==> src/rtl/mux_masters.sv <==
// Two-master round-robin arbiter onto a single req/ack bus, with read-data return routing.
// Define MUX_MASTERS_FIXED_PRIO_EN to make master 1 win every tie instead of round-robin.
module mux_masters #(
   parameter int unsigned N = 32
) (
   input  logic         clk,
   input  logic         rst,
   input  logic         master_1_req,
   input  logic [N-1:0] master_1_addr,
   input  logic         master_1_cmd,
   input  logic [N-1:0] master_1_wdata,
   output logic         master_1_ack,
   output logic [N-1:0] master_1_rdata,
   input  logic         master_2_req,
   input  logic [N-1:0] master_2_addr,
   input  logic         master_2_cmd,
   input  logic [N-1:0] master_2_wdata,
   output logic         master_2_ack,
   output logic [N-1:0] master_2_rdata,
   output logic         slave_req,
   output logic [N-1:0] slave_addr,
   output logic         slave_cmd,
   output logic [N-1:0] slave_wdata,
   input  logic         slave_ack,
   input  logic [N-1:0] slave_rdata
);

   // Master index encoding: 0 = master 1, 1 = master 2.
   logic lock_q, lock_d;
   logic owner_q, owner_d;
   logic rd_pend_q, rd_pend_d;
   logic rd_owner_q, rd_owner_d;
   logic gnt_valid, gnt_sel;
   logic gnt_cmd, accept, waiting;

`ifndef MUX_MASTERS_FIXED_PRIO_EN
   logic rr_last_q, rr_last_d;
`endif

   // Grant selection; a lock is honoured only while its owner keeps requesting.
   always_comb begin
      gnt_valid = 1'b0;
      gnt_sel   = 1'b0;
      if (lock_q && (owner_q ? master_2_req : master_1_req)) begin
         gnt_valid = 1'b1;
         gnt_sel   = owner_q;
      end else if (master_1_req && master_2_req) begin
         gnt_valid = 1'b1;
`ifdef MUX_MASTERS_FIXED_PRIO_EN
         gnt_sel   = 1'b0;
`else
         gnt_sel   = ~rr_last_q;
`endif
      end else if (master_1_req) begin
         gnt_valid = 1'b1;
         gnt_sel   = 1'b0;
      end else if (master_2_req) begin
         gnt_valid = 1'b1;
         gnt_sel   = 1'b1;
      end
   end

   assign gnt_cmd = gnt_sel ? master_2_cmd : master_1_cmd;
   assign accept  = gnt_valid & slave_ack;
   assign waiting = gnt_valid & ~slave_ack;

   always_comb begin
      lock_d     = waiting;
      owner_d    = waiting ? gnt_sel : owner_q;
      rd_pend_d  = accept & ~gnt_cmd;
      rd_owner_d = (accept & ~gnt_cmd) ? gnt_sel : rd_owner_q;
   end

   always_ff @(posedge clk) begin
      if (rst) begin
         lock_q     <= 1'b0;
         owner_q    <= 1'b0;
         rd_pend_q  <= 1'b0;
         rd_owner_q <= 1'b0;
      end else begin
         lock_q     <= lock_d;
         owner_q    <= owner_d;
         rd_pend_q  <= rd_pend_d;
         rd_owner_q <= rd_owner_d;
      end
   end

`ifndef MUX_MASTERS_FIXED_PRIO_EN
   assign rr_last_d = accept ? gnt_sel : rr_last_q;

   // Reset to master 2 so master 1 wins the first tie.
   always_ff @(posedge clk) begin
      if (rst) begin
         rr_last_q <= 1'b1;
      end else begin
         rr_last_q <= rr_last_d;
      end
   end
`endif

   // All outputs are held at zero while reset is asserted.
   always_comb begin
      slave_req      = 1'b0;
      slave_addr     = '0;
      slave_cmd      = 1'b0;
      slave_wdata    = '0;
      master_1_ack   = 1'b0;
      master_2_ack   = 1'b0;
      master_1_rdata = '0;
      master_2_rdata = '0;
      if (!rst) begin
         if (gnt_valid) begin
            slave_req   = 1'b1;
            slave_addr  = gnt_sel ? master_2_addr : master_1_addr;
            slave_cmd   = gnt_cmd;
            slave_wdata = gnt_sel ? master_2_wdata : master_1_wdata;
         end
         master_1_ack = accept & ~gnt_sel;
         master_2_ack = accept & gnt_sel;
         if (rd_pend_q) begin
            if (rd_owner_q) begin
               master_2_rdata = slave_rdata;
            end else begin
               master_1_rdata = slave_rdata;
            end
         end
      end
   end

endmodule

==> config.mk <==
export PLATFORM = asap7
export DESIGN_NAME = mux_masters
export DESIGN_NICKNAME = d
export VERILOG_FILES = /design/src/rtl/mux_masters.sv
export SDC_FILE = /design/constraint.sdc
export NUM_CORES = 1
export LEC_CHECK = 0
export BUFFER_PORTS_ARGS = -buffer_cell BUFx2_ASAP7_75t_R
export CAP_MARGIN = 15
export CORE_MARGIN = 3
export CORE_UTILIZATION = 38
export CORNER = BC
export DETAILED_ROUTE_END_ITERATION = 6
export GPL_ROUTABILITY_DRIVEN = 0
export PLACE_DENSITY_LB_ADDON = 0.25
export SYNTH_ARGS = -nofsm -noshare
export SYNTH_HDL_FRONTEND = slang
export SYNTH_SLANG_ARGS = --single-unit
==> constraint.sdc <==
# times in ps, capacitances in fF
create_clock -name clk -period 515 [get_ports clk]
set_clock_uncertainty 20 [all_clocks]
set_input_delay 0 -clock clk [delete_from_list [all_inputs] [get_ports clk]]
set_output_delay 0 -clock clk [all_outputs]
set_load 5 [all_outputs]
---- Word level (Yosys, flattened, before mapping) ----
Index checks and enable logic that the tools add are counted.
storage, ports and cells
  output and inout bits ................... 132
  bits in registers ....................... 5
  input bits .............................. 167
  logic and storage cells ................. 43
operators by class
  muxes and demuxes ....................... 27
  bitwise operators ....................... 9
  reduce and logical (&&, ||, !) cells .... 2
operators by type and width
  cell                count
  two-way mux 32 bit  12
  two-way mux 1 bit   15
  AND 1 bit           5
  inverter 1 bit      4
  logical AND 1 bit   2

---- Logic depth before layout (Yosys ltp) ----
Gate-level depths: netlist of run 1.
  depth in word-level cells ............... 7
  mapped depth ............................ 6
  gate-level depth less buffers ........... 4

---- Worst setup path before layout of run 1 ----
OpenSTA, ideal clock, no wires.
  kind .................................... register to register
  start point ............................. reg lock_q
  end point ............................... reg owner_q
  slack ................................... 342.6 ps
  data required time ...................... 480.0 ps
  period minus slack after synthesis ...... 172.4 ps
  path buffers ............................ 1
  arrival time ............................ 137.4 ps
  setup time .............................. 15.0 ps
  stages on the path, launching flop included .. 6
  cell sequence ........................... DFFHQNx1 > AND2x2 > OA31x2 > BUFx2 > AO21x1 > AND2x2
on the way
  word-level cells in the longest chain between the ends .. 3
  elaborated cells on any way between the ends .. 4
  those cells by class .................... mux: 2; bitwise: 1; reduce/logical: 1
ends and longest elaborated chain
  item                    line  source
  start, declared         29    logic lock_q, lock_d;
  start signal, assigned  81    lock_q <= lock_d;
  logical AND 1 bit *     44    if (lock_q && (owner_q ? master_2_req : master_1_req)) begin
  two-way mux 1 bit       44
  AND 1 bit               65    assign waiting = gnt_valid & ~slave_ack;
  end signal, assigned    82    owner_q <= owner_d;
  end, declared           30    logic owner_q, owner_d;
Every way passes the cells marked *; elsewhere a longest branch is shown, timed or not.
A chain may end at the register's enable or synchronous reset.

---- Worst setup path in the final report of run 1 ----
  start point ............................. reg rd_pend_q
  end point ............................... out master_1_rdata[22]
on the way
  word-level cells in the longest chain between the ends .. 2
ends and longest elaborated chain
  item                    line  source
  start, declared         31    logic rd_pend_q, rd_pend_d;
  start signal, assigned  83    rd_pend_q <= rd_pend_d;
  two-way mux 32 bit      120   if (rd_pend_q) begin
  two-way mux 32 bit      111   if (!rst) begin
  end, declared           13    output logic [N-1:0] master_1_rdata,
No other way between the ends.

==> impl_metrics.tcl, run 1 <==
set metrics [dict create \
    status "finished, final reports clean" \
    wire_per_inst_um 2.75 \
    cp-start-kind "register" \
    vias 4030 \
    drtIter0Drc 88 \
    crit_slowest_cell "AND3x1" \
    tritoncts "built" \
    critical_path_arrival_ps 271 \
    synth-seq-area-share_pct 4.78 \
    path_clk_slew_ps 9 \
    fin_crit_ps 291 \
    areaGrowthSynthToFinish_pct 73.2 \
    syn-cell-area_um2 30.5 \
    synth-simple-area-share_pct 60.8 \
    io-pin-count 299 \
    hold_slack_ps 2.27 \
    hold_viol_final 0 \
    crit_path_end_kind "output port" \
    grt_setup_unrepaired "no" \
    finalCritPeriodShare_pct 56.5 \
    synthArstFlopShare_pct 0 \
    synth_fp_nets 493 \
    cts-root-buf "BUFx2" \
    grt_first_pass_wirelength_mm 2.53 \
    maxCapViolations 0 \
    cts_hold_buf 11 \
    required_ps 495 \
    cts_buffers 3 \
    tns_ps 0 \
    synth_comb_area_leader "simple AND/OR/NAND/NOR gates" \
    ctsResizeCount 0 \
    first_pass_iters 4 \
    start_util_pct 39.6 \
    htree_levels 1 \
    die-area_um2 224 \
    synth_xor_area_share_pct 0 \
    synth.top_cell.area_share_pct 47.4 \
    synth_ff_type "DFFHQNx1" \
    syn_inst 326 \
    portBuffers 298 \
    vdd.ir_drop.worst_uv 689 \
    crit_chain "INVx1 -> AND3x1 -> AND2x2 -> BUFx2" \
    cts.sinks 5 \
    synth_area_leaders "AND2x2, OA21x2, AND3x1" \
    layoutNonFillerInstCount 674 \
    rows 32 \
    synth_commonest_cells "AND2x2, OA21x2, AND3x1" \
    globalRouteTotalUtil_pct 9.35 \
    clkLatencyLatePin_ps 27 \
    ys_seq_elements 5 \
    place_inst 659 \
    diodes 0 \
    power.density_mw_per_mm2 3340 \
    relSlewSlack_pct 45.6 \
    route.detailed.drc 0 \
    grt_max_degree 70 \
    hold_class "input pin to register" \
    synthAdderAreaFrac_pct 0 \
    ys_warn_count 1 \
    first_global_vias 3995 \
    setup_viol 0 \
    synth_compound_area_share_pct 25.3 \
    max_freq_mhz 3440 \
    final_util_pct 68.6 \
    hpwl_mm 1.67 \
    yosysMostFrequentCell "AND2x2" \
    grt.overflow.total 0 \
    die_w_um 15.0 \
    criticalPathCategory "register to output port" \
    synth_top_area_cell "AND2x2" \
    nNetsFinal 778 \
    drv_slew 0 \
    critPathMaxStageDelay_ps 87 \
    core_area_um2 77.0 \
    clk_path_buf_depth 2 \
    p_leak_nw 40.1 \
    synth_cell_types 18 \
    drtAntennaViolNets 0 \
    vias_per_cell 5.98 \
    drt-total-wl_mm 1.85 \
    postCtsSetupRepairBufs 0 \
    cp_max_fo 33 \
    die_h_um 15.0 \
    worstMarginPinSlew_ps 174 \
    synth_area_per_cell_um2 0.0935 \
    drive_above_1_share_pct 90.0 \
    finalPower_w 0.000176 \
]
-- cell type report --
class	count	area, um^2
Fill cell	463	24.2
Inverter	7	0.306
Timing Repair Buffer	310	22.6
Tap cell	64	1.87
Sequential cell	5	1.46
Clock buffer	4	0.292
Multi-Input combinational cell	284	26.2
-- worst max-delay path: cells and delay by family, from the launching register on --
family                 cells  cell delay (ps)
DFF                        1               33
buffers and inverters      2               86
and+or+nand+nor            2              117
-- cells in the final DEF (no fill, tap or decap) --
cell type / n
OA21x2: 66
AO21x1: 3
NAND2x1: 2
NOR2x1: 5
AND2x2: 165
DFFHQNx1: 5
OA31x2: 1
NOR3x1: 1
BUFx2: 313
INVx1: 7
OR3x1: 2
AND3x1: 34
BUFx3: 1
OR2x2: 2
AOI21x1: 1
AO31x2: 1
AO221x1: 1
-- power breakdown --
| part | switching [W] | internal (W) |
|---|---|---|
| registers | 0.000000717 | 0.0000157 |
| clock network | 0.00000654 | 0.0000102 |
| logic | 0.0000666 | 0.0000763 |
-- cell families after synthesis --
kind of cell           count (synthesis)
and+or+nand+nor                      211
AOI/OAI and AO/OA                     73
buffers and inverters                 37
DFF                                    5
-- final timing paths --
| path | from | end | cells past startpoint | slack (ps) |
|---|---|---|---|---|
| max reg2reg | lock_q | rd_pend_q | 5 | 270 |
| min reg2reg | rr_last_q | rr_last_q | 3 | 43 |
| max | rd_pend_q | master_1_rdata[22] | 4 | 224 |
| min | master_1_cmd | rd_pend_q | 5 | 2 |
-- routing by layer --
metal / up-vias / wire length, um / track usage, %
M6: 2 / 0 / 0
M5: 2 / 370 / 10.7
M4: 176 / 447 / 11.5
M7: - / 0 / 0
M1: 1622 / - / -
M2: 1828 / 425 / 12.5
M3: 400 / 608 / 13.4
-- stage by stage --
stage          instance area [um^2]  worst slack (ps)
3_5_place_dp                   51.7               253
4_1_cts                        52.8               223
2_1_floorplan                  30.5               343
5_1_grt                        52.8               212
6_report                       52.8               224
3_3_place_gp                   51.7               260
-- registers in the layout (all words and copies together) (netlist names) --
register and cells:
lock_q 1, owner_q 1, rd_owner_q 1, rd_pend_q 1, rr_last_q 1
(Power assumes the default switching activity.)
==> run 2, diff against run 1 <==
Settings changed: CORE_UTILIZATION 38 to 36.
Clock period 515 ps to 275 ps, I/O delays scaled along.
==> run 2 against run 1 <==
Compared with the run above: utilization shrank 2.6 points; sequential share of layout area is essentially flat; first-iteration DRC count shrank 8.0%; final area grew 1.6%; non-clock buffer count grew 7; via count shrank 1.1%; critical endpoint is now slave_cmd; critical path type unchanged; combinational power grew 87%; global-route usage shrank 0.43 points.
==> impl_metrics.tcl, run 2 (synthesis results as in run 1) <==
set metrics [dict create \
    drtAntennaViolNets 0 \
    vdd.ir_drop.worst_uv 1750 \
    drt-total-wl_mm 1.82 \
    ctsResizeCount 0 \
    crit_path_end_kind "output port" \
    wl_m3_um 561 \
    required_ps 255 \
    cp-start-kind "register" \
    drive_above_1_share_pct 90.1 \
    drv_slew 0 \
    fill_cells 508 \
    status "finished, final reports clean" \
    power.density_mw_per_mm2 6120 \
    route.detailed.drc 0 \
    final_common_cell "BUFx2" \
    areaGrowthSynthToFinish_pct 76.0 \
    crit_chain "AND2x2 -> OA31x2 -> BUFx6f -> AND2x2 -> OA21x2 -> BUFx2" \
    first_pass_iters 4 \
    io-pin-count 299 \
    start_util_pct 37.5 \
    hold_class "input pin to register" \
    vias_per_cell 5.84 \
    place_inst 668 \
    clk_path_buf_depth 2 \
    nNetsFinal 785 \
    tritoncts "built" \
    die_h_um 15.2 \
    crit_family "compound AO/OA/AOI/OAI gates" \
    path_common_cell "AND2x2" \
    grt.overflow.total 0 \
    p_leak_nw 40.8 \
    crit_slowest_cell "DFFHQNx1" \
    cts_buffers 3 \
    critPathMaxStageDelay_ps 46 \
    multiInputGateArea_um2 26.2 \
    setup_viol 0 \
    wire_per_inst_um 2.67 \
    first_global_vias 3973 \
    worstMarginPinSlew_ps 142 \
    sw_frac_of_total_pct 41.9 \
    maxCapViolations 0 \
    cp_num_buf_inv 2 \
    globalRouteTotalUtil_pct 8.92 \
    core_area_um2 81.3 \
    grt_setup_unrepaired "no" \
    path_clk_slew_ps 9 \
    tns_ps 0 \
    cts-root-buf "BUFx2" \
    power_frac_comb_pct 81.3 \
    htree_levels 1 \
    wl_m2_um 407 \
    drtIter0Drc 81 \
    hpwl_mm 1.66 \
    max_freq_mhz 4120 \
    cp_max_fo 24 \
    cts.sinks 5 \
    clkLatencyLatePin_ps 26 \
    portBuffers 298 \
    die-area_um2 231 \
    layoutNonFillerInstCount 683 \
    p_int_w 0.000191 \
    hold_viol_final 0 \
    criticalPathCategory "register to output port" \
    highest_layer "M5" \
    grt_first_pass_wirelength_mm 2.46 \
    grt_max_degree 43 \
    vias 3986 \
    diodes 0 \
    fin_crit_ps 243 \
    critical_path_arrival_ps 223 \
    clock_power_share_pct 9.3 \
    relSlewSlack_pct 55.7 \
    final_cell_mix "BUFx2, AND2x2, OA21x2" \
    postCtsSetupRepairBufs 0 \
    p_switching_w 0.000138 \
    finalCritPeriodShare_pct 88.2 \
    m4WireLength_um 459 \
    ff_latch_area_um2 1.46 \
    power_frac_seq_pct 9.4 \
    rows 33 \
    die_w_um 15.2 \
]
run 2: power groups by stage:
stage               Sequential, W  Combinational, W  Clock (W)
finish                  0.0000308          0.000267  0.0000305
global route            0.0000309          0.000278  0.0000328
CTS                     0.0000309          0.000269  0.0000310
floorplan               0.0000314          0.000172          0
detailed placement      0.0000315          0.000265          0
global placement        0.0000315          0.000263          0
run 2: cell type report:
class,instances,area share (%)
multi-input cells,284,48.9
repair buffers,317,43.6
well taps,66,3.59
flip-flops and latches,5,2.72
inverters,7,0.571
clock buffers,4,0.544
run 2: per-stage QoR:
stage / worst slack, ps / hold WS (ps) / util [%] / cell area [um^2] / power (W)
floorplan: 103 / -15.5 / - / 30.5 / 0.000203
global placement: 62.2 / 2.96 / 64.6 / 52.5 / 0.000295
detailed placement: 61.1 / 3.52 / 64.6 / 52.5 / 0.000297
CTS: 31.4 / 1.77 / 65.9 / 53.6 / 0.000331
global route: 23.0 / 3.00 / 65.9 / 53.6 / 0.000342
finish: 32.4 / 2.57 / 65.9 / 53.6 / 0.000328
run 2: worst paths after layout:
| path | from | end | slack [ps] | cells after the start |
|---|---|---|---|---|
| hold / removal | master_1_cmd | rd_pend_q | 3 | 5 |
| setup reg to reg | lock_q | rd_pend_q | 68 | 6 |
| setup / recovery | lock_q | slave_cmd | 32 | 6 |
| hold reg to reg | rr_last_q | rr_last_q | 43 | 3 |
run 2: repair_timing:
item	CTS	global route
endpoints found under the hold margin	5	0
hold buffers	11	0
endpoints found under the setup margin	0	0
run 2: routing by layer:
metal,global-route usage (%),vias up
M2,11.7,1799
M3,12.3,383
M1,-,1636
M7,0,-
M5,10.8,0
M4,11.2,168
M6,0,0
run 2: worst min-delay path, cell delays in order:
cell	delay, ps
BUFx2	10
BUFx2	12
AND2x2	15
NOR3x1	9
BUFx2	13
==> run 3, diff against run 2 <==
Settings changed: CTS_CLUSTER_DIAMETER set to 40, RECOVER_POWER set to 100.
==> run 3 against run 2 <==
Compared with the run above: wire length about the same; worst setup slack worse by 4.4 ps; global-route usage is the same; combinational power about the same; sequential power about the same; non-clock buffer count did not move; critical path type unchanged; critical endpoint is now slave_wdata[4]; largest cell class unchanged; highest routed layer unchanged.
==> impl_metrics.tcl, run 3 (synthesis results as in run 1) <==
set metrics [dict create \
    status "finished, final reports clean" \
    route.detailed.drc 0 \
    r2r_cells 6 \
    cp-start-kind "register" \
    diodes 0 \
    wl_m3_um 560 \
    drv_slew 0 \
    vdd.ir_drop.worst_uv 1790 \
    portBuffers 298 \
    place_ws_ps 61.1 \
    layoutNonFillerInstCount 683 \
    power.density_mw_per_mm2 6120 \
    min_from "master_1_cmd" \
    path_common_cell "BUFx2" \
    highest_layer "M5" \
    final_common_cell "BUFx2" \
    power_frac_seq_pct 9.4 \
    crit_slowest_cell "DFFHQNx1" \
    sw_frac_of_total_pct 41.9 \
    critPathMaxStageDelay_ps 46 \
    grt_first_pass_wirelength_mm 2.46 \
    crit_chain "OR2x2 -> AO31x2 -> BUFx2 -> AND2x2 -> OA21x2 -> BUFx2" \
    finalCritPeriodShare_pct 89.8 \
    hold_viol_final 0 \
    crit_path_end_kind "output port" \
    cts-root-buf "BUFx2" \
    drive_above_1_share_pct 90.1 \
    globalRouteTotalUtil_pct 8.92 \
    drtIter0Drc 90 \
    areaGrowthSynthToFinish_pct 75.8 \
    max_freq_mhz 4050 \
    whs_endpoint "rd_pend_q" \
    die_h_um 15.2 \
    htree_levels 1 \
    grt_setup_unrepaired "no" \
    rows 33 \
    drt-total-wl_mm 1.82 \
    p_int_w 0.000190 \
    vias 3988 \
    finalPower_w 0.000328 \
    die-area_um2 231 \
    grt_max_degree 43 \
    hold_class "input pin to register" \
    worstMarginPinSlew_ps 141 \
    cts.sinks 5 \
    critical_path_arrival_ps 227 \
    min_path_cells 5 \
    power_frac_comb_pct 81.3 \
    relSlewSlack_pct 55.8 \
    nNetsFinal 785 \
    setup_viol 0 \
    tritoncts "built" \
    core_area_um2 81.3 \
    p_leak_nw 40.7 \
    vias_per_cell 5.84 \
    clkLatencyLatePin_ps 26 \
    die_w_um 15.2 \
    start_util_pct 37.5 \
    wl_m2_um 408 \
    io-pin-count 299 \
    first_pass_iters 4 \
    grt.overflow.total 0 \
    clock_power_share_pct 9.3 \
    tns_ps 0 \
    path_clk_slew_ps 9 \
    maxCapViolations 0 \
    clk_path_buf_depth 2 \
    final_cell_mix "BUFx2, AND2x2, OA21x2" \
    p_switching_w 0.000138 \
    wire_per_inst_um 2.67 \
    criticalPathCategory "register to output port" \
    required_ps 255 \
    m4WireLength_um 459 \
    place_inst 668 \
    drtAntennaViolNets 0 \
    postCtsSetupRepairBufs 0 \
    fin_ws_ps 27.9 \
    cp_max_fo 27 \
    rr_startpoint "lock_q" \
    reg2reg_slack_ps 67 \
    first_global_vias 3973 \
    cts_buffers 3 \
    fin_crit_ps 247 \
    r2r_end "rd_pend_q" \
    hpwl_mm 1.66 \
]
[run 3: cell count changes in the layout (fill, tap and decap cells not counted)]
cell | previous run | this run
BUFx3 | 5 | 2
BUFx2 | 313 | 316
[run 3: metal layers]
| layer | vias to the layer above | track usage (%) |
|---|---|---|
| M7 | - | 0 |
| M6 | 0 | 0 |
| M5 | 0 | 10.8 |
| M4 | 170 | 11.2 |
| M3 | 388 | 12.3 |
| M2 | 1794 | 11.7 |
| M1 | 1636 | - |
[run 3: layout make-up]
class / count / area, um^2
Clock buffer: 4 / 0.292
Fill cell: 511 / 27.7
Inverter: 7 / 0.306
Multi-Input combinational cell: 284 / 26.2
Sequential cell: 5 / 1.46
Tap cell: 66 / 1.92
Timing Repair Buffer: 317 / 23.4
[run 3: critical path, delay by kind of cell, from the launching register on]
kind	cells	cell delay, ps
buf+inv	2	56
compound gates	2	55
flops	1	46
simple gates	2	40
[run 3: how the worst max path moves through the flow]
stage | from | to | slack, ps | cells past startpoint
after floorplan | lock_q | owner_q | 103 | 5
after global placement | lock_q | slave_wdata[17] | 62 | 6
after detailed placement | lock_q | slave_cmd | 61 | 6
after CTS | lock_q | slave_cmd | 31 | 6
after global routing | lock_q | slave_wdata[8] | 17 | 6
final | lock_q | slave_wdata[4] | 28 | 6
[run 3: power by group through the flow]
stage | Clock (W) | Sequential (W) | Combinational [W]
2_1_floorplan | 0 | 0.0000314 | 0.000172
3_3_place_gp | 0 | 0.0000315 | 0.000263
3_5_place_dp | 0 | 0.0000315 | 0.000265
4_1_cts | 0.0000310 | 0.0000309 | 0.000269
5_1_grt | 0.0000328 | 0.0000309 | 0.000278
6_report | 0.0000305 | 0.0000308 | 0.000267
[run 3: per-stage QoR]
stage          hold WS (ps)  util (%)  area (um^2)
6_report               2.27      65.9         53.6
5_1_grt                3.00      65.9         53.6
4_1_cts                1.77      65.9         53.6
3_5_place_dp           3.52      64.6         52.5
3_3_place_gp           2.96      64.6         52.5
2_1_floorplan         -15.5         -         30.5
[run 3: repair_timing]
item | CTS | global route
hold buffers | 11 | 0
resized for setup | 0 | 0
hold endpoints to repair | 5 | 0
